This design was run with a modified .lib file in place of the original IHP SG13G2 PDK's. Gate delays, capacitances and power were changed (see the excerpt below), so these are not the results of the original IHP SG13G2. The PDK's .lef, .gds and wire RC files are unchanged.

[config.mk]
export PLATFORM = ihp-sg13g2
export DESIGN_NAME = lcd_pcd8544_rx_flat
export DESIGN_NICKNAME = d
export VERILOG_FILES = /design/src/rtl/lcd_pcd8544_rx_pkg.sv /design/src/rtl/lcd_pcd8544_rx_if.sv /design/src/rtl/lcd_pcd8544_rx_spi_shift.sv /design/src/rtl/lcd_pcd8544_rx.sv /design/src/flat_wrapper.sv
export SDC_FILE = /design/constraint.sdc
export NUM_CORES = 2
export LEC_CHECK = 0
export BUFFER_PORTS_ARGS = -buffer_cell sg13g2_buf_4
export CELL_PAD_IN_SITES_DETAIL_PLACEMENT = 1
export CELL_PAD_IN_SITES_GLOBAL_PLACEMENT = 1
export CORE_MARGIN = 20
export CORE_UTILIZATION = 25
export CTS_CLUSTER_SIZE = 4
export DETAILED_ROUTE_END_ITERATION = 6
export LIB_FILES = /design/modified/sg13g2_stdcell_typ_1p20V_25C.lib
export PLACE_DENSITY = 0.52
export SKIP_CTS_REPAIR_TIMING = 1
export SLEW_MARGIN = 30
export SYNTH_ARGS = -nofsm -noshare
export SYNTH_HDL_FRONTEND = slang
export SYNTH_SLANG_ARGS = --single-unit
[constraint.sdc]
create_clock -name clk -period 2.9 [get_ports clk]
set_clock_uncertainty 0.2 [all_clocks]
set_input_delay 0.145 -clock clk [delete_from_list [all_inputs] [get_ports clk]]
set_output_delay 0.145 -clock clk [all_outputs]
set_load 0.02 [all_outputs]
[src/rtl/lcd_pcd8544_rx_pkg.sv]
// Shared constants, opcode masks and the command classifier for the PCD8544 receiver.
package lcd_pcd8544_rx_pkg;

  localparam int unsigned Cols  = 84;
  localparam int unsigned Banks = 6;

  localparam logic [7:0] CmdFsetMask = 8'hF8, CmdFset = 8'h20;
  localparam logic [7:0] CmdDctlMask = 8'hFA, CmdDctl = 8'h08;
  localparam logic [7:0] CmdSetyMask = 8'hF8, CmdSety = 8'h40;
  localparam logic [7:0] CmdSetxMask = 8'h80, CmdSetx = 8'h80;
  localparam logic [7:0] CmdTcMask   = 8'hFC, CmdTc   = 8'h04;
  localparam logic [7:0] CmdBiasMask = 8'hF8, CmdBias = 8'h10;
  localparam logic [7:0] CmdVopMask  = 8'h80, CmdVop  = 8'h80;

  localparam logic       PdRst   = 1'b1;
  localparam logic [1:0] DeRst   = 2'b00;
  localparam logic [6:0] VopRst  = 7'd0;
  localparam logic [2:0] BiasRst = 3'd0;
  localparam logic [1:0] TcRst   = 2'd0;

  typedef enum logic [3:0] {
    OpNop, OpFset, OpDctl, OpSety, OpSetx, OpTc, OpBias, OpVop, OpIllegal
  } op_e;

  // Function set and NOP exist in both instruction sets; the rest depend on H.
  function automatic op_e decode_cmd(input logic [7:0] b, input logic h);
    op_e op;
    op = OpIllegal;
    if (b == 8'h00)                             op = OpNop;
    else if ((b & CmdFsetMask) == CmdFset)      op = OpFset;
    else if (!h) begin
      if ((b & CmdSetxMask) == CmdSetx)         op = OpSetx;
      else if ((b & CmdSetyMask) == CmdSety)    op = OpSety;
      else if ((b & CmdDctlMask) == CmdDctl)    op = OpDctl;
    end else begin
      if ((b & CmdVopMask) == CmdVop)           op = OpVop;
      else if ((b & CmdTcMask) == CmdTc)        op = OpTc;
      else if ((b & CmdBiasMask) == CmdBias)    op = OpBias;
    end
    return op;
  endfunction

endpackage

[src/rtl/lcd_pcd8544_rx_if.sv]
// PCD8544 3-wire serial bus as seen by the display controller and by this receiver.
interface lcd_pcd8544_rx_if;
  logic sclk;
  logic sce;
  logic sdc;
  logic sdin;

  modport master (output sclk, sce, sdc, sdin);
  modport slave  (input  sclk, sce, sdc, sdin);
endinterface

[src/rtl/lcd_pcd8544_rx_spi_shift.sv]
// Synchronises the async serial bus into clk and assembles MSB-first bytes.
module lcd_pcd8544_rx_spi_shift #(
  parameter int unsigned SyncStages = 2
) (
  input  logic                      clk,
  input  logic                      rst_n,
  lcd_pcd8544_rx_if.slave           bus_if,
  output logic                      byte_vld_o,
  output logic [7:0]                byte_dat_o,
  output logic                      byte_dc_o
);

  logic [SyncStages-1:0] sclk_sync_q, sce_sync_q, sdc_sync_q, sdin_sync_q;
  logic                  sclk_prev_q;
  logic [6:0]            shift_q, shift_d;
  logic [2:0]            bitcnt_q, bitcnt_d;
  logic                  vld_q, vld_d;
  logic [7:0]            dat_q, dat_d;
  logic                  dc_q, dc_d;

  logic sclk_s, sce_s, sdc_s, sdin_s, rise;

  assign sclk_s = sclk_sync_q[SyncStages-1];
  assign sce_s  = sce_sync_q[SyncStages-1];
  assign sdc_s  = sdc_sync_q[SyncStages-1];
  assign sdin_s = sdin_sync_q[SyncStages-1];
  assign rise   = sclk_s & ~sclk_prev_q;

  always_comb begin
    shift_d  = shift_q;
    bitcnt_d = bitcnt_q;
    vld_d    = 1'b0;
    dat_d    = dat_q;
    dc_d     = dc_q;
    if (sce_s) begin
      bitcnt_d = 3'd0;
    end else if (rise) begin
      shift_d  = {shift_q[5:0], sdin_s};
      bitcnt_d = bitcnt_q + 3'd1;
      if (bitcnt_q == 3'd7) begin
        dat_d = {shift_q, sdin_s};
        dc_d  = sdc_s;
        vld_d = 1'b1;
      end
    end
  end

  // Chip enable resets high so a reset never looks like a selected bus.
  always_ff @(posedge clk) begin
    if (!rst_n) begin
      sclk_sync_q <= '0;
      sce_sync_q  <= '1;
      sdc_sync_q  <= '0;
      sdin_sync_q <= '0;
      sclk_prev_q <= 1'b0;
      shift_q     <= '0;
      bitcnt_q    <= '0;
      vld_q       <= 1'b0;
      dat_q       <= '0;
      dc_q        <= 1'b0;
    end else begin
      sclk_sync_q <= {sclk_sync_q[SyncStages-2:0], bus_if.sclk};
      sce_sync_q  <= {sce_sync_q[SyncStages-2:0], bus_if.sce};
      sdc_sync_q  <= {sdc_sync_q[SyncStages-2:0], bus_if.sdc};
      sdin_sync_q <= {sdin_sync_q[SyncStages-2:0], bus_if.sdin};
      sclk_prev_q <= sclk_s;
      shift_q     <= shift_d;
      bitcnt_q    <= bitcnt_d;
      vld_q       <= vld_d;
      dat_q       <= dat_d;
      dc_q        <= dc_d;
    end
  end

  assign byte_vld_o = vld_q;
  assign byte_dat_o = dat_q;
  assign byte_dc_o  = dc_q;

endmodule

[src/rtl/lcd_pcd8544_rx.sv]
// PCD8544 bus responder: decodes commands, tracks X/Y and mirrors display RAM for host readback.
module lcd_pcd8544_rx
  import lcd_pcd8544_rx_pkg::*;
#(
  parameter int unsigned SyncStages = 2,
  parameter int unsigned NumCols    = Cols,
  parameter int unsigned NumBanks   = Banks
) (
  input  logic        clk,
  input  logic        rst_n,
  lcd_pcd8544_rx_if.slave bus_if,
  input  logic [8:0]  rd_addr_i,
  output logic [7:0]  rd_data_o,
  output logic        byte_vld_o,
  output logic [7:0]  byte_dat_o,
  output logic        byte_dc_o,
  output logic        pd_o,
  output logic        v_o,
  output logic        h_o,
  output logic [1:0]  disp_de_o,
  output logic [6:0]  vop_o,
  output logic [2:0]  bias_o,
  output logic [1:0]  tc_o,
  output logic [6:0]  cur_x_o,
  output logic [2:0]  cur_y_o,
  output logic        frame_done_o,
  output logic        cmd_err_o
);

  localparam int unsigned Depth = NumCols * NumBanks;

  logic       byte_vld, byte_dc;
  logic [7:0] byte_dat;

  lcd_pcd8544_rx_spi_shift #(.SyncStages(SyncStages)) u_shift (
    .clk        (clk),
    .rst_n      (rst_n),
    .bus_if     (bus_if),
    .byte_vld_o (byte_vld),
    .byte_dat_o (byte_dat),
    .byte_dc_o  (byte_dc)
  );

  logic       pd_q, pd_d, v_q, v_d, h_q, h_d;
  logic [1:0] de_q, de_d, tc_q, tc_d;
  logic [6:0] vop_q, vop_d, x_q, x_d;
  logic [2:0] bias_q, bias_d, y_q, y_d;
  logic       fd_q, fd_d, err_q, err_d;
  logic [7:0] rd_data_q;
  logic [7:0] mem_q [Depth];
  logic [8:0] wr_addr;
  logic       last_x, last_y, we;
  op_e        op;

  assign wr_addr = 9'(y_q) * 9'(NumCols) + 9'(x_q);
  assign last_x  = (x_q == 7'(NumCols - 1));
  assign last_y  = (y_q == 3'(NumBanks - 1));
  assign we      = byte_vld & byte_dc;

  always_comb begin
    pd_d = pd_q;  v_d = v_q;  h_d = h_q;
    de_d = de_q;  tc_d = tc_q;  vop_d = vop_q;  bias_d = bias_q;
    x_d  = x_q;   y_d = y_q;
    fd_d = 1'b0;  err_d = 1'b0;
    op   = decode_cmd(byte_dat, h_q);
    if (byte_vld && byte_dc) begin
      fd_d = last_x & last_y;
      // Horizontal mode walks X first, vertical mode walks Y first.
      if (!v_q) begin
        if (last_x) begin
          x_d = '0;
          y_d = last_y ? '0 : y_q + 3'd1;
        end else begin
          x_d = x_q + 7'd1;
        end
      end else begin
        if (last_y) begin
          y_d = '0;
          x_d = last_x ? '0 : x_q + 7'd1;
        end else begin
          y_d = y_q + 3'd1;
        end
      end
    end else if (byte_vld) begin
      unique case (op)
        OpNop:  ;
        OpFset: begin pd_d = byte_dat[2]; v_d = byte_dat[1]; h_d = byte_dat[0]; end
        OpDctl: de_d = {byte_dat[2], byte_dat[0]};
        OpSety: begin
          if (32'(byte_dat[2:0]) < NumBanks) y_d = byte_dat[2:0];
          else err_d = 1'b1;
        end
        OpSetx: begin
          if (32'(byte_dat[6:0]) < NumCols) x_d = byte_dat[6:0];
          else err_d = 1'b1;
        end
        OpTc:   tc_d   = byte_dat[1:0];
        OpBias: bias_d = byte_dat[2:0];
        OpVop:  vop_d  = byte_dat[6:0];
        default: err_d = 1'b1;
      endcase
    end
  end

  always_ff @(posedge clk) begin
    if (!rst_n) begin
      pd_q <= PdRst;  v_q <= 1'b0;  h_q <= 1'b0;
      de_q <= DeRst;  tc_q <= TcRst;  vop_q <= VopRst;  bias_q <= BiasRst;
      x_q  <= '0;     y_q <= '0;
      fd_q <= 1'b0;   err_q <= 1'b0;
    end else begin
      pd_q <= pd_d;   v_q <= v_d;   h_q <= h_d;
      de_q <= de_d;   tc_q <= tc_d; vop_q <= vop_d; bias_q <= bias_d;
      x_q  <= x_d;    y_q <= y_d;
      fd_q <= fd_d;   err_q <= err_d;
    end
  end

  // Frame mirror is deliberately not reset; a read racing a write returns the old byte.
  always_ff @(posedge clk) begin
    if (we) mem_q[wr_addr] <= byte_dat;
  end

  always_ff @(posedge clk) begin
    if (!rst_n)                       rd_data_q <= '0;
    else if (32'(rd_addr_i) < Depth)  rd_data_q <= mem_q[rd_addr_i];
    else                              rd_data_q <= '0;
  end

  assign rd_data_o    = rd_data_q;
  assign byte_vld_o   = byte_vld;
  assign byte_dat_o   = byte_dat;
  assign byte_dc_o    = byte_dc;
  assign pd_o         = pd_q;
  assign v_o          = v_q;
  assign h_o          = h_q;
  assign disp_de_o    = de_q;
  assign vop_o        = vop_q;
  assign bias_o       = bias_q;
  assign tc_o         = tc_q;
  assign cur_x_o      = x_q;
  assign cur_y_o      = y_q;
  assign frame_done_o = fd_q;
  assign cmd_err_o    = err_q;

endmodule
[src/flat_wrapper.sv]
// flat-port wrapper written by rule: the top's interface ports become plain ports
module lcd_pcd8544_rx_flat import lcd_pcd8544_rx_pkg::*;
#(
  parameter int unsigned SyncStages = 2,
  parameter int unsigned NumCols    = Cols,
  parameter int unsigned NumBanks   = Banks
)
  (clk, rst_n, rd_addr_i, rd_data_o, byte_vld_o, byte_dat_o, byte_dc_o, pd_o, v_o, h_o, disp_de_o, vop_o, bias_o, tc_o, cur_x_o, cur_y_o, frame_done_o, cmd_err_o, bus_if_sclk, bus_if_sce, bus_if_sdc, bus_if_sdin);
  lcd_pcd8544_rx_if bus_if_i ();
  input  logic clk;
  input  logic rst_n;
  input  logic [8:0] rd_addr_i;
  output logic [7:0] rd_data_o;
  output logic byte_vld_o;
  output logic [7:0] byte_dat_o;
  output logic byte_dc_o;
  output logic pd_o;
  output logic v_o;
  output logic h_o;
  output logic [1:0] disp_de_o;
  output logic [6:0] vop_o;
  output logic [2:0] bias_o;
  output logic [1:0] tc_o;
  output logic [6:0] cur_x_o;
  output logic [2:0] cur_y_o;
  output logic frame_done_o;
  output logic cmd_err_o;
  input wire logic [$bits(bus_if_i.sclk)-1:0] bus_if_sclk;
  input wire logic [$bits(bus_if_i.sce)-1:0] bus_if_sce;
  input wire logic [$bits(bus_if_i.sdc)-1:0] bus_if_sdc;
  input wire logic [$bits(bus_if_i.sdin)-1:0] bus_if_sdin;
  assign bus_if_i.sclk = bus_if_sclk;
  assign bus_if_i.sce = bus_if_sce;
  assign bus_if_i.sdc = bus_if_sdc;
  assign bus_if_i.sdin = bus_if_sdin;
  lcd_pcd8544_rx #(.SyncStages(SyncStages), .NumCols(NumCols), .NumBanks(NumBanks)) u_core (.clk(clk), .rst_n(rst_n), .bus_if(bus_if_i), .rd_addr_i(rd_addr_i), .rd_data_o(rd_data_o), .byte_vld_o(byte_vld_o), .byte_dat_o(byte_dat_o), .byte_dc_o(byte_dc_o), .pd_o(pd_o), .v_o(v_o), .h_o(h_o), .disp_de_o(disp_de_o), .vop_o(vop_o), .bias_o(bias_o), .tc_o(tc_o), .cur_x_o(cur_x_o), .cur_y_o(cur_y_o), .frame_done_o(frame_done_o), .cmd_err_o(cmd_err_o));
endmodule
[ihp-sg13g2_excerpts/config.mk]
# Some lines of ihp-sg13g2/config.mk
# The design's config.mk overrides what is set with ?=.
export DONT_USE_CELLS += \
sg13g2_lgcp_1 \
sg13g2_sighold \
sg13g2_slgcp_1 \
sg13g2_dfrbp_2
export IO_PLACER_V ?= Metal2
export IO_PLACER_H ?= Metal3
export CORE_MARGIN ?= 17.5
export PLACE_DENSITY ?= 0.65
export MIN_ROUTING_LAYER    ?= Metal2
export MAX_ROUTING_LAYER    ?= Metal5
[ihp-sg13g2_excerpts/tech.lef]
# Some lines of ihp-sg13g2/lef/sg13g2_tech.lef
LAYER Metal2
  TYPE ROUTING ;
  DIRECTION VERTICAL ;
  PITCH 0.48 ;
  WIDTH 0.20 ;
END Metal2
LAYER Metal3
  TYPE ROUTING ;
  DIRECTION HORIZONTAL ;
  PITCH 0.42 ;
  WIDTH 0.20 ;
END Metal3
LAYER Metal4
  TYPE ROUTING ;
  DIRECTION VERTICAL ;
  PITCH 0.48 ;
  WIDTH 0.20 ;
END Metal4
LAYER Metal5
  TYPE ROUTING ;
  DIRECTION HORIZONTAL ;
  PITCH 0.42 ;
  WIDTH 0.20 ;
END Metal5
# Some lines of ihp-sg13g2/lef/sg13g2_stdcell.lef
SITE CoreSite
  CLASS CORE ;
  SIZE 0.48 BY 3.78 ;
END CoreSite
[ihp-sg13g2_excerpts/setRC.tcl]
# Some lines of ihp-sg13g2/setRC.tcl
# Resistance in kohm and capacitance in pF, per um of wire. Final timing uses extracted values instead.
set_layer_rc -layer Metal2 -resistance 2.53519E-03 -capacitance 1.69121E-04
set_layer_rc -layer Metal3 -resistance 1.54329E-03 -capacitance 1.82832E-04
set_layer_rc -layer Metal4 -resistance 6.31424E-04 -capacitance 1.66454E-04
set_layer_rc -layer Metal5 -resistance 6.84051E-04 -capacitance 8.57431E-05
set_wire_rc -signal -resistance 2.07259E-03 -capacitance 1.73072E-04
set_wire_rc -clock -resistance 2.48603E-03 -capacitance 1.44812E-04
[ihp-sg13g2_excerpts/modified/cells.lib]
/* modified .lib: these are not the original PDK's values */
/* Excerpt of the modified library that the flow read. It holds, for a selection of cell families,
   the type with the most total area after synthesis. Some cells of the worst setup path after
   synthesis are included. Some of that path's arcs have their delay table, with only the index
   points near the path's slews and loads. Where several tables fit an arc's edges, the slowest sets
   its delay; tables that set no delay on this path are left out. The other tables are samples, cut
   to their first index points. Everything else is left out. */
/* /design/modified/sg13g2_stdcell_typ_1p20V_25C.lib (modified) */
library (sg13g2_stdcell_typ_1p20V_25C) {
  delay_model : table_lookup;
  capacitive_load_unit (1,pf);
  leakage_power_unit : "1pW";
  time_unit : "1ns";
  voltage_unit : "1V";
  nom_voltage : 1.2;
  power_lut_template (POWER_7x7ds1) {
    variable_1 : input_transition_time;
    variable_2 : total_output_net_capacitance;
  }
  lu_table_template (TIMING_DELAY_7x7ds1) {
    variable_1 : input_net_transition;
    variable_2 : total_output_net_capacitance;
  }
  power_lut_template (passive_POWER_7x1ds1) {
    variable_1 : input_transition_time;
  }
  cell (sg13g2_a221oi_1) {
    area : 14.5152;
    cell_leakage_power : 101.028;
    pin (Y) {
      direction : "output";
      function : "!((A1*A2)+(B1*B2)+C1)";
      max_capacitance : 0.3;
    }
    pin (A1) {
      direction : "input";
      capacitance : 0.00296655;
    }
    pin (A2) {
      direction : "input";
      capacitance : 0.00300247;
    }
    pin (B1) {
      direction : "input";
      capacitance : 0.00292453;
    }
    pin (B2) {
      direction : "input";
      capacitance : 0.00302059;
    }
    pin (C1) {
      direction : "input";
      capacitance : 0.0028559;
    }
  }
  cell (sg13g2_a22oi_1) {
    area : 10.8486;
    pin (Y) {
      direction : "output";
      function : "!((A1*A2)+(B1*B2))";
      max_capacitance : 0.3;
      timing () {
        related_pin : "B1";
        timing_sense : negative_unate;
        timing_type : combinational;
        when : "(A1 * !A2)";
        cell_fall (TIMING_DELAY_7x7ds1) {
          index_1 ("0.0186, 0.0966");
          index_2 ("0.001, 0.0234");
          values ( \
            "0.0404682, 0.136499", \
            "0.0670261, 0.174868" \
          );
        }
      }
    }
    pin (A1) {
      direction : "input";
      capacitance : 0.00310361;
    }
    pin (A2) {
      direction : "input";
      capacitance : 0.00309569;
    }
    pin (B1) {
      direction : "input";
      capacitance : 0.00303787;
    }
    pin (B2) {
      direction : "input";
      capacitance : 0.00301539;
    }
  }
  cell (sg13g2_and2_1) {
    area : 9.072;
    cell_leakage_power : 82.566;
    pin (X) {
      direction : "output";
      function : "(A*B)";
      max_capacitance : 0.3;
      timing () {
        related_pin : "B";
        timing_sense : positive_unate;
        timing_type : combinational;
        cell_fall (TIMING_DELAY_7x7ds1) {
          index_1 ("0.0186, 0.0966");
          index_2 ("0.001, 0.0234");
          values ( \
            "0.0817216, 0.156893", \
            "0.129497, 0.206173" \
          );
        }
      }
    }
    pin (A) {
      direction : "input";
      capacitance : 0.00261884;
    }
    pin (B) {
      direction : "input";
      capacitance : 0.0026122;
    }
  }
  cell (sg13g2_buf_4) {
    area : 14.5152;
    cell_leakage_power : 175.424;
    pin (X) {
      direction : "output";
      function : "A";
      max_capacitance : 1.2;
      timing () {
        related_pin : "A";
        timing_sense : positive_unate;
        timing_type : combinational;
        cell_fall (TIMING_DELAY_7x7ds1) {
          index_1 ("0.0186, 0.0966");
          index_2 ("0.001, 0.0936, 0.156");
          values ( \
            "0.0661913, 0.134245, 0.171783", \
            "0.105836, 0.174958, 0.212663" \
          );
        }
      }
    }
    pin (A) {
      direction : "input";
      capacitance : 0.00355406;
    }
  }
  cell (sg13g2_dfrbpq_1) {
    area : 48.9888;
    cell_leakage_power : 403.308;
    pin (Q) {
      direction : "output";
      function : "IQ";
      max_capacitance : 0.3;
      timing () {
        related_pin : "CLK";
        timing_sense : non_unate;
        timing_type : rising_edge;
        cell_rise (TIMING_DELAY_7x7ds1) {
          index_1 ("0.0186, 0.0966");
          index_2 ("0.0234, 0.039");
          values ( \
            "0.350058, 0.418498", \
            "0.410329, 0.478952" \
          );
        }
      }
    }
    pin (CLK) {
      direction : "input";
      capacitance : 0.0025758;
      internal_power () {
        rise_power (passive_POWER_7x1ds1) {
          index_1 ("0.0186, 0.0966");
          values ( \
            "0.0131457, 0.012686" \
          );
        }
      }
    }
    pin (D) {
      direction : "input";
      capacitance : 0.00132025;
    }
    pin (RESET_B) {
      direction : "input";
      capacitance : 0.00473059;
    }
    ff (IQ,IQN) {
      clear : "RESET_B'";
      clocked_on : "CLK";
      next_state : "D";
    }
  }
  cell (sg13g2_inv_1) {
    area : 5.4432;
    cell_leakage_power : 55.4428;
    pin (Y) {
      direction : "output";
      function : "!(A)";
      max_capacitance : 0.3;
      timing () {
        related_pin : "A";
        timing_sense : negative_unate;
        timing_type : combinational;
        cell_rise (TIMING_DELAY_7x7ds1) {
          index_1 ("0.0186, 0.0966, 0.174");
          index_2 ("0.001, 0.0234");
          values ( \
            "0.0238551, 0.0984804", \
            "0.0462067, 0.14776", \
            "0.0573728, 0.186795" \
          );
        }
      }
    }
    pin (A) {
      direction : "input";
      capacitance : 0.00255203;
    }
  }
  cell (sg13g2_mux2_1) {
    area : 18.144;
    cell_leakage_power : 118.243;
    pin (X) {
      direction : "output";
      function : "(!S*A0)+(S*A1)";
      max_capacitance : 0.3;
      timing () {
        related_pin : "S";
        timing_sense : negative_unate;
        timing_type : combinational;
        when : "(A0 * !A1)";
        cell_fall (TIMING_DELAY_7x7ds1) {
          index_1 ("0.0186, 0.0966, 0.174");
          index_2 ("0.001, 0.0234, 0.039");
          values ( \
            "0.171873, 0.253808, 0.298606", \
            "0.21327, 0.295116, 0.340065", \
            "0.23965, 0.32135, 0.366483" \
          );
        }
      }
      internal_power () {
        related_pin : "S";
        rise_power (POWER_7x7ds1) {
          index_1 ("0.0186, 0.0966, 0.174");
          index_2 ("0.001, 0.0234, 0.039");
          values ( \
            "0.0149767, 0.0156047, 0.01565", \
            "0.014826, 0.0154221, 0.0155185", \
            "0.0147745, 0.0152538, 0.0153554" \
          );
        }
      }
    }
    pin (A0) {
      direction : "input";
      capacitance : 0.00261372;
    }
    pin (A1) {
      direction : "input";
      capacitance : 0.00271153;
    }
    pin (S) {
      direction : "input";
      capacitance : 0.00474729;
    }
  }
  cell (sg13g2_nand2_1) {
    area : 7.2576;
    cell_leakage_power : 51.1847;
    pin (Y) {
      direction : "output";
      function : "!(A*B)";
      max_capacitance : 0.3;
    }
    pin (A) {
      direction : "input";
      capacitance : 0.00305909;
    }
    pin (B) {
      direction : "input";
      capacitance : 0.00315681;
    }
  }
  cell (sg13g2_nand4_1) {
    area : 10.8864;
    pin (Y) {
      direction : "output";
      function : "!(A*B*C*D)";
      max_capacitance : 0.3;
      timing () {
        related_pin : "A";
        timing_sense : negative_unate;
        timing_type : combinational;
        cell_fall (TIMING_DELAY_7x7ds1) {
          index_1 ("0.0186, 0.0966, 0.174");
          index_2 ("0.001, 0.0234, 0.039");
          values ( \
            "0.0719992, 0.297625, 0.451981", \
            "0.104938, 0.339571, 0.494506", \
            "0.128146, 0.381459, 0.537369" \
          );
        }
      }
    }
    pin (A) {
      direction : "input";
      capacitance : 0.00304329;
    }
    pin (B) {
      direction : "input";
      capacitance : 0.00319096;
    }
    pin (C) {
      direction : "input";
      capacitance : 0.00321081;
    }
    pin (D) {
      direction : "input";
      capacitance : 0.0031793;
    }
  }
  cell (sg13g2_nor2_1) {
    area : 7.2576;
    cell_leakage_power : 63.0219;
    pin (Y) {
      direction : "output";
      function : "!(A+B)";
      max_capacitance : 0.3;
    }
    pin (A) {
      direction : "input";
      capacitance : 0.00288865;
    }
    pin (B) {
      direction : "input";
      capacitance : 0.00277311;
    }
  }
  cell (sg13g2_nor4_1) {
    area : 10.8864;
    pin (Y) {
      direction : "output";
      function : "!(A+B+C+D)";
      max_capacitance : 0.3;
      timing () {
        related_pin : "C";
        timing_sense : negative_unate;
        timing_type : combinational;
        cell_rise (TIMING_DELAY_7x7ds1) {
          index_1 ("0.0186, 0.0966, 0.174");
          index_2 ("0.001, 0.0234");
          values ( \
            "0.114229, 0.426521", \
            "0.142232, 0.456753", \
            "0.1621, 0.485396" \
          );
        }
      }
    }
    pin (A) {
      direction : "input";
      capacitance : 0.00283741;
    }
    pin (B) {
      direction : "input";
      capacitance : 0.00285285;
    }
    pin (C) {
      direction : "input";
      capacitance : 0.00282371;
    }
    pin (D) {
      direction : "input";
      capacitance : 0.00269096;
    }
  }
  cell (sg13g2_o21ai_1) {
    area : 9.072;
    cell_leakage_power : 92.4472;
    pin (Y) {
      direction : "output";
      function : "!((A1+A2)*B1)";
      max_capacitance : 0.3;
      timing () {
        related_pin : "A1";
        timing_sense : negative_unate;
        timing_type : combinational;
        cell_rise (TIMING_DELAY_7x7ds1) {
          index_1 ("0.0186, 0.0966");
          index_2 ("0.001, 0.0234, 0.039");
          values ( \
            "0.0695152, 0.232572, 0.344223", \
            "0.0991622, 0.266273, 0.378219" \
          );
        }
      }
      internal_power () {
        related_pin : "B1";
        rise_power (POWER_7x7ds1) {
          index_1 ("0.0186, 0.0966");
          index_2 ("0.001, 0.0234");
          values ( \
            "0.00182971, 0.00238457", \
            "0.00166401, 0.00212956" \
          );
        }
      }
    }
    pin (A1) {
      direction : "input";
      capacitance : 0.00300068;
    }
    pin (A2) {
      direction : "input";
      capacitance : 0.00297313;
    }
    pin (B1) {
      direction : "input";
      capacitance : 0.00285657;
    }
  }
  cell (sg13g2_or2_1) {
    area : 9.072;
    cell_leakage_power : 85.0223;
    pin (X) {
      direction : "output";
      function : "(A+B)";
      max_capacitance : 0.3;
      timing () {
        related_pin : "A";
        timing_sense : positive_unate;
        timing_type : combinational;
        cell_rise (TIMING_DELAY_7x7ds1) {
          index_1 ("0.0186, 0.0966, 0.174");
          index_2 ("0.001, 0.0234, 0.039");
          values ( \
            "0.0620034, 0.134575, 0.182351", \
            "0.102883, 0.176031, 0.223865", \
            "0.129247, 0.20335, 0.25114" \
          );
        }
      }
    }
    pin (A) {
      direction : "input";
      capacitance : 0.00180219;
    }
    pin (B) {
      direction : "input";
      capacitance : 0.0016769;
    }
  }
  cell (sg13g2_tiehi) {
    area : 7.2576;
    cell_leakage_power : 32.517;
    pin (L_HI) {
      direction : "output";
      function : "1";
    }
  }
  cell (sg13g2_xnor2_1) {
    area : 14.5152;
    cell_leakage_power : 99.3312;
    pin (Y) {
      direction : "output";
      function : "!(A^B)";
      max_capacitance : 0.3;
      timing () {
        related_pin : "A";
        timing_sense : non_unate;
        timing_type : combinational;
        cell_rise (TIMING_DELAY_7x7ds1) {
          index_1 ("0.0186, 0.0966, 0.174");
          index_2 ("0.001, 0.0234");
          values ( \
            "0.070171, 0.240475", \
            "0.1057, 0.281972", \
            "0.127771, 0.317813" \
          );
        }
      }
    }
    pin (A) {
      direction : "input";
      capacitance : 0.00550935;
    }
    pin (B) {
      direction : "input";
      capacitance : 0.00498654;
    }
  }
}
# results with the modified .lib
# [Cells and area after synthesis, for the excerpt's cell types]
[synth_cells_by_type] lib_cell="dfrbpq_1" count=4098 area_um2=200756.1
[synth_cells_by_type] lib_cell="mux2_1" count=3706 area_um2=67241.7
[synth_cells_by_type] lib_cell="o21ai_1" count=921 area_um2=8355.3
[synth_cells_by_type] lib_cell="buf_4" count=513 area_um2=7446.3
[synth_cells_by_type] lib_cell="nand2_1" count=937 area_um2=6800.4
[synth_cells_by_type] lib_cell="a221oi_1" count=141 area_um2=2046.6
[synth_cells_by_type] lib_cell="a22oi_1" count=134 area_um2=1453.7
[synth_cells_by_type] lib_cell="nor2_1" count=199 area_um2=1444.3
[synth_cells_by_type] lib_cell="and2_1" count=71 area_um2=644.1
[synth_cells_by_type] lib_cell="nand4_1" count=51 area_um2=555.2
[synth_cells_by_type] lib_cell="nor4_1" count=23 area_um2=250.4
[synth_cells_by_type] lib_cell="or2_1" count=26 area_um2=235.9
[synth_cells_by_type] lib_cell="inv_1" count=34 area_um2=185.1
[synth_cells_by_type] lib_cell="xnor2_1" count=10 area_um2=145.2
[synth_cells_by_type] lib_cell="tiehi" count=1 area_um2=7.3
[synth_cells_by_type] lib_cell="other types (23)" count=3127 area_um2=55847.2
[synth_cells_by_type] lib_cell="total" count=13992 area_um2=353414.7

# [Cell delays on the worst setup path before layout]
# No wires, ideal clock.
[synth_path_start] path_type="flip-flop to flip-flop" launch_clock_arrival_ns=0.0000
[synth_path_arcs] lib_cell="dfrbpq_1" pins="CLK to Q" edges="rise to rise" input_transition_ns=0.0000 output_load_pF=0.0284 cell_delay_ns=0.3574 out_arrival_ns=0.3574
[synth_path_arcs] lib_cell="buf_8" pins="A to X" edges="rise to rise" input_transition_ns=0.1943 output_load_pF=0.0172 cell_delay_ns=0.1374 out_arrival_ns=0.4948
[synth_path_arcs] lib_cell="nand2b_2" pins="A_N to Y" edges="rise to rise" input_transition_ns=0.0325 output_load_pF=0.0090 cell_delay_ns=0.1094 out_arrival_ns=0.6042
[synth_path_arcs] lib_cell="a22oi_1" pins="B1 to Y" edges="rise to fall" input_transition_ns=0.0462 output_load_pF=0.0101 cell_delay_ns=0.0906 out_arrival_ns=0.6948
[synth_path_arcs] lib_cell="nor4_1" pins="C to Y" edges="fall to rise" input_transition_ns=0.0883 output_load_pF=0.0026 cell_delay_ns=0.1611 out_arrival_ns=0.8559
[synth_path_arcs] lib_cell="buf_2" pins="A to X" edges="rise to rise" input_transition_ns=0.1311 output_load_pF=0.0248 cell_delay_ns=0.1501 out_arrival_ns=1.0060
[synth_path_arcs] lib_cell="mux2_1" pins="S to X" edges="rise to fall" input_transition_ns=0.0682 output_load_pF=0.0030 cell_delay_ns=0.2056 out_arrival_ns=1.2116
[synth_path_arcs] lib_cell="nand3_1" pins="C to Y" edges="fall to rise" input_transition_ns=0.0450 output_load_pF=0.0031 cell_delay_ns=0.0605 out_arrival_ns=1.2721
[synth_path_arcs] lib_cell="nand4_1" pins="A to Y" edges="rise to fall" input_transition_ns=0.0583 output_load_pF=0.0025 cell_delay_ns=0.1039 out_arrival_ns=1.3760
[synth_path_arcs] lib_cell="buf_2" pins="A to X" edges="fall to fall" input_transition_ns=0.0906 output_load_pF=0.0102 cell_delay_ns=0.1136 out_arrival_ns=1.4896
[synth_path_arcs] lib_cell="and2_1" pins="B to X" edges="fall to fall" input_transition_ns=0.0332 output_load_pF=0.0034 cell_delay_ns=0.0988 out_arrival_ns=1.5884
[synth_path_arcs] lib_cell="buf_4" pins="A to X" edges="fall to fall" input_transition_ns=0.0323 output_load_pF=0.0245 cell_delay_ns=0.0905 out_arrival_ns=1.6788
[synth_path_arcs] lib_cell="buf_8" pins="A to X" edges="fall to fall" input_transition_ns=0.0359 output_load_pF=0.0303 cell_delay_ns=0.0865 out_arrival_ns=1.7654
[synth_path_arcs] lib_cell="nand2_1" pins="B to Y" edges="fall to rise" input_transition_ns=0.0291 output_load_pF=0.0037 cell_delay_ns=0.0478 out_arrival_ns=1.8132
[synth_path_arcs] lib_cell="buf_4" pins="A to X" edges="rise to rise" input_transition_ns=0.0479 output_load_pF=0.0383 cell_delay_ns=0.1242 out_arrival_ns=1.9374
[synth_path_arcs] lib_cell="mux2_1" pins="S to X" edges="rise to fall" input_transition_ns=0.0587 output_load_pF=0.0013 cell_delay_ns=0.1944 out_arrival_ns=2.1317
[synth_capture] t_arrival_ns=2.1317 required_time_ns=2.5027 setup_slack_ns=0.3710

# results with the modified .lib
==> out/qor.txt <==
OUTCOME
------------------------------------------------------------------------------------------
Status                                                                        finished, violations left
Violated checks                                                               fanout limit, setup timing

YOSYS
------------------------------------------------------------------------------------------
Leading area contributor after synthesis                                          dfrbpq_1
Top area cells in the synthesized netlist                                     dfrbpq_1 (57%), mux2_1 (19%), mux4_1 (9.9%), o21ai_1 (2.4%), buf_4 (2.1%)
Area fraction of the dominant cell type after synthesis                              56.8%
Count of state elements after synthesis                                              4,098
Synth Flop Type                                                                   dfrbpq_1
Sequential cell area fraction in the yosys report                                    56.8%
Distinct cell type count after synthesis                                                38
Netlist area before placement                                                 353,000 um^2
Syn_area_per_cell                                                                25.3 um^2
Gate Count Post-Synth                                                               14,000
Total of warnings raised by yosys                                                        1

PLACE
------------------------------------------------------------------------------------------
Weighted congestion reported at the end of routability-driven placement              0.458
Worst setup slack after placement                                                 -1.79 ns
Count of placed standard cells including taps                                       19,700
Port Buf Inserts                                                                        61
Hpwl dp                                                                             781 mm

CTS
------------------------------------------------------------------------------------------
Maximum buffer depth of the clock tree                                                   5
Clock tree from TritonCTS                                                             done
Number of buffers created by CTS                                                     1,350
Insertion delay to the later sink of the worst-skew pair                           0.73 ns
Count of H-tree levels built during CTS                                                  8
Root Buffer                                                                         buf_16
Clock net sink count                                                                 4,098
Clock edge transition at the registers on the reported setup and hold paths        0.02 ns

GLOBAL ROUTING
------------------------------------------------------------------------------------------
Number of antenna violations at the first check in global routing                       51
Overall global routing resource usage                                                8.48%
Remaining global-route overflow                                                          0
Largest net degree at the start of global routing                                       17
Vias in the first global route                                                     142,000
Global-route wire length before repair                                             1390 mm

DIE
------------------------------------------------------------------------------------------
Tapcells                                                                                 0
Initial Utilization                                                                  25.1%
Die Y-Extent                                                                       1.23 mm
Die outline area                                                              1,510,000 um^2
Total I/O pin count                                                                     62
Area of the core                                                              1,410,000 um^2
Die W                                                                              1.23 mm
Number of core rows                                                                    313

TIMING
------------------------------------------------------------------------------------------
Setup repair after global routing missed its margin                                    yes
Count of final setup violators                                                           5
Setup TNS                                                                        -0.711 ns
Top achievable clock speed                                                         312 MHz
Ratio of final minimum period to clock period                                         111%
Min Clock Period, post-route                                                       3.21 ns
Max-fanout violation count                                                               7
Worst setup margin                                                               -0.309 ns
Final hold violation count                                                               0
Max-slew headroom                                                                    67.8%
Final Max Slew Viols                                                                     0
Slew @ Worst Pin                                                                  0.808 ns

WORST SETUP PATH
------------------------------------------------------------------------------------------
Critical R2R Launch                                                           u_core.mem_q[95][6]
End point of the critical path                                                u_core.rd_data_o[6]
Req. time, crit path                                                               3.22 ns
Crit path max fanout                                                                     8
R2R setup slack                                                                    0.03 ns
End of the worst register-to-register path                                    u_core.rd_data_o[6]
Critical path startpoint category                                                input pin
Logic depth of the worst register-to-register path                                      10
Type of element capturing the critical path                                           flop
Worst Setup SP                                                                       rst_n
Kind of critical path                                                               in2reg
Arrival time of data at the critical path endpoint                                 3.53 ns

ROUTE
------------------------------------------------------------------------------------------
Avg Vias per Cell                                                                     6.03
Wire length per cell after detailed routing                                        48.2 um
Via count                                                                          128,000
Post-route DRC                                                                           0
Number of iterations in the first detailed-routing pass                                  5
Routed Wire Length                                                                 1020 mm
Post-detailed-route count of antenna-violating nets                                      0
Starting DRT DRC Count                                                               5,690

FINISH
------------------------------------------------------------------------------------------
Layout Nets                                                                         21,200
Area overhead of the layout relative to synthesis                                    34.4%
Layout filler cell count                                                            91,300
Share of final-layout standard cells stronger than drive strength 1                  17.3%
Post-route non-filler standard cell count                                           21,200
Commonest cells after routing, fill and taps aside                            tiehi (4,098), dfrbpq_1 (4,091), mux2_1 (3,706), buf_16 (1,443), buf_1 (1,427)
Final core utilization                                                               33.8%
Leading cell type in the layout, fill and taps excluded                              tiehi

PWR
------------------------------------------------------------------------------------------
Power per cell area                                                            431 nW/um^2
Peak ir drop on the vdd network                                                    13.9 mV
Sum of internal, switching and leakage power                                        205 mW
Pleak                                                                            34,300 nW

FLOW RUN
------------------------------------------------------------------------------------------
Count of max-cap constraint violations                                                   0

WORST HOLD PATH
------------------------------------------------------------------------------------------
Class of the tightest hold or removal check                                        reg2reg

-- worst min path at each step --
stage | startpoint | endpoint | slack, ns | depth (start not counted)
floorplan | bus_if_sclk | u_core.u_shift.sclk_sync_q[0] | 0.08 | 1
global placement | bus_if_sclk | u_core.u_shift.sclk_sync_q[0] | 0.16 | 2
detailed placement | bus_if_sclk | u_core.u_shift.sclk_sync_q[0] | 0.16 | 2
CTS | bus_if_sdin | u_core.u_shift.sdin_sync_q[0] | -0.97 | 2
global route | rd_addr_i[5] | u_core.rd_data_o[5] | 0.01 | 8
finish | u_core.u_shift.sdc_sync_q[0] | u_core.u_shift.sdc_sync_q[1] | 0.19 | 1
-- state kept, by name, indices dropped and copies added (netlist names), 2 cells and up --
name                        count
u_core.u_shift.sclk_sync_q      2
u_core.u_shift.shift_q          7
u_core.cur_x_o                  7
u_core.cur_y_o                  3
u_core.u_shift.bitcnt_q         3
u_core.tc_o                     2
u_core.bias_o                   3
u_core.vop_o                    7
u_core.u_shift.sdin_sync_q      2
u_core.rd_data_o                8
u_core.disp_de_o                2
u_core.mem_q                 4032
u_core.u_shift.sce_sync_q       2
u_core.u_shift.sdc_sync_q       2
u_core.u_shift.byte_dat_o       8
-- worst max-delay path: stages --
cell,delay (ns)
buf_4,0.13
dlygate4sd3_1,0.67
inv_1,0.35
nor2_1,0.72
nand4_1,0.63
nand3_1,0.31
buf_4,0.19
nand2_1,0.12
a221oi_1,0.12
or3_1,0.13
-- cell type report --
cell class / instances / area, um^2 / area share (%)
Timing Repair Buffer: 3414 / 47200 / 9.95
Antenna cell: 21 / 114 / 0.0241
Clock buffer: 1354 / 61400 / 12.9
Multi-Input combinational cell: 8215 / 135000 / 28.5
Sequential cell: 4098 / 201000 / 42.3
Inverter: 36 / 201 / 0.0424
Clock inverter: 1 / 7.26 / 0.00153
Tie cell: 4098 / 29700 / 6.26
-- synthesized netlist by cell type (26+ instances only) --
master	n
mux4_1	920
o21ai_1	921
a22oi_1	134
nand2_2	134
and2_1	71
a21o_1	30
nor2_1	199
nand4_1	51
nand2_1	937
mux2_1	3706
buf_4	513
nor2b_1	41
nor2_2	33
nand3_1	142
buf_1	633
inv_1	34
a21oi_1	163
or2_1	26
a221oi_1	141
nor3_1	100
buf_8	65
dfrbpq_1	4098
nand2b_1	356
nor3_2	51
buf_2	429
-- cell families (layout without fill, tap and decap cells) --
kind of cell              Yosys count  in the layout  synth area share, %
other                               1           4119              0.00205
DFF                              4098           4098                 56.8
muxes                            4626           4626                 28.9
buffers and inverters            1678           4805                 5.02
xor gates and xnor gates           17             17               0.0698
AOI/OAI and AO/OA                1389           1389                 3.88
and+or+nand+nor                  2183           2183                 5.27
-- layer usage --
metal | track usage, % | vias to the layer above | routed length (um)
Metal3 | 15.2 | 1354 | 495000
Metal2 | 18.8 | 61200 | 510000
Metal1 | - | 65400 | -
Metal5 | 0.0394 | - | 1540
Metal4 | 0.120 | 50 | 15900
-- report_power, final --
part	switching (mW)	total [mW]	internal, mW
logic	2.50	5.83	3.33
registers	0.0246	91.3	91.2
clock network	24.5	108	83.2
total	27.0	205	178
-- metrics by stage --
| stage | hold WS (ns) | cell area (um^2) |
|---|---|---|
| floorplan | 0.0779 | 383000 |
| global placement | 0.162 | 410000 |
| detailed placement | 0.158 | 410000 |
| CTS | -0.969 | 472000 |
| global route | 0.0132 | 475000 |
| finish | 0.191 | 475000 |
Power figures use the tool's default switching activity.
